`src/rtl/regfile_sb.sv`:
```
// Multi-read, dual-write register file with write-through bypass and a
// per-register pending (scoreboard) bit plus a running count of pending registers.
module regfile_sb #(
  parameter int DATA_W = 32,
  parameter int ADDR_W = 5,
  parameter int NREAD  = 2
) (
  input  logic                      clk,
  input  logic                      reset,
  input  logic [NREAD*ADDR_W-1:0]   ra,
  output logic [NREAD*DATA_W-1:0]   rd,
  output logic [NREAD-1:0]          rbusy,
  input  logic                      we0,
  input  logic                      we1,
  input  logic [ADDR_W-1:0]         wa0,
  input  logic [ADDR_W-1:0]         wa1,
  input  logic [DATA_W-1:0]         wd0,
  input  logic [DATA_W-1:0]         wd1,
  input  logic [31:0]               wpc0,
  input  logic [31:0]               wpc1,
  input  logic                      iss_en,
  input  logic [ADDR_W-1:0]         iss_addr,
  output logic [ADDR_W:0]           pend_cnt
);

  localparam int DEPTH = 2 ** ADDR_W;

  logic [DATA_W-1:0] mem_reg [DEPTH] = '{default: '0};
  logic [DEPTH-1:0]  pend_reg = '0;
  logic [DEPTH-1:0]  pend_next;
  logic [ADDR_W:0]   cnt_reg = '0;
  logic [ADDR_W:0]   cnt_next;

  logic act0, act1, com0, iss_act;
  logic inc, dec0, dec1;

  // A port is "active" only when it will really commit; register 0 and reset excluded.
  assign act0    = we0 && (wa0 != '0) && !reset;
  assign act1    = we1 && (wa1 != '0) && !reset;
  assign com0    = act0 && !(act1 && (wa1 == wa0));
  assign iss_act = iss_en && (iss_addr != '0) && !reset;

  genvar gi;
  generate
    for (gi = 0; gi < DEPTH; gi++) begin : pend_g
      if (gi == 0) begin : zero_g
        assign pend_next[gi] = 1'b0;
      end else begin : live_g
        // Set beats clear when an issue and a write land on the same register.
        assign pend_next[gi] = (iss_act && (iss_addr == ADDR_W'(gi))) ||
                               (pend_reg[gi] &&
                                !(act0 && (wa0 == ADDR_W'(gi))) &&
                                !(act1 && (wa1 == ADDR_W'(gi))));
      end
    end
  endgenerate

  // Incremental count keeps pend_cnt equal to the popcount without an adder tree.
  always_comb begin
    inc  = iss_act && !pend_reg[iss_addr];
    dec0 = act0 && pend_reg[wa0] && !(iss_act && (iss_addr == wa0)) &&
           !(act1 && (wa1 == wa0));
    dec1 = act1 && pend_reg[wa1] && !(iss_act && (iss_addr == wa1));
    cnt_next = cnt_reg + {{ADDR_W{1'b0}}, inc}
                       - {{ADDR_W{1'b0}}, dec0}
                       - {{ADDR_W{1'b0}}, dec1};
  end

  always_ff @(posedge clk) begin
    if (reset) begin
      pend_reg <= '0;
      cnt_reg  <= '0;
      for (int i = 0; i < DEPTH; i++) begin
        mem_reg[i] <= '0;
      end
    end else begin
      pend_reg <= pend_next;
      cnt_reg  <= cnt_next;
      if (com0) mem_reg[wa0] <= wd0;
      if (act1) mem_reg[wa1] <= wd1;
`ifndef SYNTHESIS
      if (com0) $display("%0t@%h: $%0d <= %h", $time, wpc0, wa0, wd0);
      if (act1) $display("%0t@%h: $%0d <= %h", $time, wpc1, wa1, wd1);
`endif
    end
  end

  assign pend_cnt = cnt_reg;

  generate
    for (gi = 0; gi < NREAD; gi++) begin : rd_g
      logic [ADDR_W-1:0] addr;
      logic              hit0, hit1;
      assign addr = ra[gi*ADDR_W +: ADDR_W];
      assign hit0 = act0 && (wa0 == addr);
      assign hit1 = act1 && (wa1 == addr);
      assign rd[gi*DATA_W +: DATA_W] = (addr == '0) ? '0 :
                                       hit1 ? wd1 :
                                       hit0 ? wd0 : mem_reg[addr];
      assign rbusy[gi] = pend_reg[addr] && !hit0 && !hit1;
    end
  endgenerate

endmodule

```
`config.mk`:
```
export PLATFORM = ihp-sg13g2
export DESIGN_NAME = regfile_sb
export DESIGN_NICKNAME = d
export VERILOG_FILES = /design/src/rtl/regfile_sb.sv
export SDC_FILE = /design/constraint.sdc
export NUM_CORES = 2
export LEC_CHECK = 0
export BUFFER_PORTS_ARGS = -buffer_cell sg13g2_buf_2
export CAP_MARGIN = 15
export CELL_PAD_IN_SITES_DETAIL_PLACEMENT = 1
export CELL_PAD_IN_SITES_GLOBAL_PLACEMENT = 1
export CORE_MARGIN = 17
export CORE_UTILIZATION = 35
export DETAILED_ROUTE_END_ITERATION = 12
export PLACE_DENSITY = 0.68
export SKIP_CTS_REPAIR_TIMING = 1
export SLEW_MARGIN = 20
export SYNTH_ARGS = -nofsm -noshare
export SYNTH_HDL_FRONTEND = slang
export SYNTH_SLANG_ARGS = --single-unit
export TNS_END_PERCENT = 50
```
`constraint.sdc`:
```
create_clock -name clk -period 1.65 [get_ports clk]
set_input_delay 0 -clock clk [delete_from_list [all_inputs] [get_ports clk]]
set_output_delay 0 -clock clk [all_outputs]
set_load 0.05 [all_outputs]
```
==> results.ini <==
[outcome]
status = finished, violations left
violations = max-fanout violations, negative setup slack

[yosys]
synth_top_cell_by_area = dfrbpq_1
netlist.area_leader.share_pct = 42.4
ys_seq_area_share_pct = 42.4
synthTopCellsByCount = nand2_1, a22oi_1, dfrbpq_1
ys_warn_count = 1
yosysMostFrequentCell = nand2_1
synth.cell_area_um2 = 119000
synth_seq_cells = 1029
synth_area_per_cell_um2 = 17.5
synth_cell_types = 40
synth_area_leaders = dfrbpq_1, mux4_1, nand2_1
synth_top_flop_cell = dfrbpq_1
syn_inst = 6795

[critical_path]
required_ns = 1.65
r2r_end = mem_reg[20][13]
critPathKind = input port to output port
path_buf_inv = 8
critical_path.max_stage_delay_ns = 0.45
arrival_ns = 2.10
cp_slowest_cell = dlygate4sd3_1
crit_chain = buf_2, dlygate4sd3_1, inv_2, nand2_1, a21oi_2, nand4_1, buf_2, buf_4, buf_16, buf_1, o21ai_1, a21oi_2, buf_8
reg2regPathDepth = 25
r2r_slack_ns = -0.43
r2r_start = mem_reg[20][13]
cp-end-kind = output port
critical-path-top-delay-family = buffers and inverters
worstPathMaxFanout = 8
startpoint_type = input port

[clock_network]
clk_latency_ns = 0.44
cts_buffers = 178
max-clock-path-buffers = 4
cts_root_buf = buf_16
cts_tree = done
clock-sinks = 1029
cts.clk_slew.worst_paths_ns = 0.02
htree_levels = 5

[place]
gp_congestion = 0.543
place_area_um2 = 142000
port_buffers = 165
dp_hpwl_um = 358000
dp.cells = 8690
pre_cts_slack_ns = -0.648

[timing]
fmax_ghz = 0.475
fin_setup_tns_ns = -23.91
drv_slew = 0
finalCritPeriodShare_pct = 128
drv_fanout = 1
rsz0062_at_grt = true
tightest_slew_ns = 0.527
finalHoldViolCount = 0
setup_viol = 157
fin_skew_ns = 0.0139
layout_setup_ws_ns = -0.454
relSlewSlack_pct = 79.0
min_period_ns = 2.10

[global_route]
grt_pass1_vias = 62499
grt_pass1_wl_um = 606000
grt_max_degree = 17
grt_antenna_before_repair = 7
grt_overflow = 0
grtUsageTotal_pct = 14.6

[floorplan]
die_y_um = 617
taps = 0
start_util_pct = 35.3
core-area_um2 = 337000
io_pins = 230
die_x_um = 617
die-area_um2 = 380000
row_count = 153

[detailed_routing]
ant_nets = 0
drcViolationCount = 0
totalWireLength_um = 449000
dr.max_layer_used = Metal5
metal4_length_um = 35100
vias = 64951
viasPerCell = 7.20
drt_iter0_markers = 6495
metal2_length_um = 207000
wl_metal3_um = 204000
drt_pre_antenna_iters = 6
post_drt_wl_per_cell_um = 49.8

[pwr]
vdd_drop_max_mv = 18.4
p_leak_nw = 11800
p_per_area_nw_per_um2 = 432

[min_path]
hold_class = input port to flop
min_to = mem_reg[12][4]
hold-path-cell-count = 4
min-delay-start = wd1[4]

[cells_and_area]
fin_nets = 9175
drive_above_1_share_pct = 17.1
largest_register_ffs = 992
fin_cells = 9018
area_growth_pct = 28.9
final_area_um2 = 153000

[job]
drv_cap = 0

-- layout by cell type, fill, tap and decap left out, types with 5 or more instances in the layout --
| master | instances |
|---|---|
| dlygate4sd3_1 | 92 |
| nand2_2 | 12 |
| nand3_1 | 39 |
| inv_1 | 59 |
| xnor2_1 | 18 |
| nand3b_1 | 5 |
| nand4_1 | 13 |
| nor2_1 | 177 |
| tiehi | 1029 |
| buf_4 | 199 |
| buf_16 | 286 |
| nor4_2 | 6 |
| nor3_1 | 42 |
| a22oi_1 | 1068 |
| buf_1 | 770 |
| a21oi_2 | 39 |
| o21ai_1 | 185 |
| a221oi_1 | 37 |
| mux4_1 | 553 |
| mux2_2 | 12 |
| nand2b_1 | 103 |
| nand2b_2 | 5 |
| and3_1 | 13 |
| or2_1 | 15 |
| buf_8 | 368 |
| buf_2 | 449 |
| nor2_2 | 10 |
| nand2_1 | 2103 |
| nor3_2 | 5 |
| a21oi_1 | 69 |
| inv_2 | 5 |
| dfrbpq_2 | 142 |
| mux2_1 | 138 |
| nor2b_1 | 24 |
| dfrbpq_1 | 887 |
| xor2_1 | 20 |
-- metrics by stage --
stage | utilization [%] | power, mW | hold slack, ns
finish | 45.5 | 66.3 | 0.0958
global placement | 42.1 | 41.5 | 0.261
global route | 45.5 | 67.4 | 0.0129
floorplan | - | 38.8 | 0.223
detailed placement | 42.2 | 41.6 | 0.281
CTS | 44.6 | 65.6 | -0.300
-- routing by layer --
layer / vias to the layer above / GRT usage, %
Metal5: - / 0.224
Metal4: 138 / 1.48
Metal3: 3521 / 24.1
Metal2: 32121 / 33.3
Metal1: 29171 / -
-- area by class of cell --
class | instances | area (um2)
clock buffers | 180 | 8140
tie cells | 1029 | 7470
flip-flops and latches | 1029 | 50700
multi-input cells | 4731 | 59100
repair buffers | 1984 | 27600
diodes | 1 | 5.44
inverters | 64 | 357
fillers | 22218 | 183000
-- cell families after synthesis --
logic type             Yosys count  synth area share (%)
buffers and inverters         1034                  8.18
other                            1               0.00611
multiplexers                   703                  20.0
XOR/XNOR                        38                 0.464
AND/OR/NAND/NOR               2591                  16.5
AO/OA/AOI/OAI                 1399                  12.5
flip-flops                    1029                  42.4
-- worst register-to-register path: cells and delay by family (launching register included) --
kind	cells	stage delay, ns
DFF	1	0.20
and+or+nand+nor	2	0.09
buffers and inverters	23	1.66
-- how the worst max path moves through the flow --
stage / from / depth (start not counted) / slack [ns] / endpoint
5_1_grt: mem_reg[1][14] / 9 / -0.63 / rd[46]
4_1_cts: ra[6] / 16 / -0.66 / rd[47]
6_report: reset / 13 / -0.45 / rd[28]
2_1_floorplan: pend_reg[13] / 11 / 0.09 / pend_cnt[2]
3_3_place_gp: wa0[2] / 11 / -0.40 / rd[63]
3_5_place_dp: ra[6] / 16 / -0.65 / rd[47]
-- power breakdown --
group          internal, mW  total (mW)  switching (mW)
Combinational          3.39        7.25            3.86
Clock                  15.9        24.5            8.65
Sequential             34.3        34.5           0.237
Note: power is estimated with default switching activity, not from simulation.
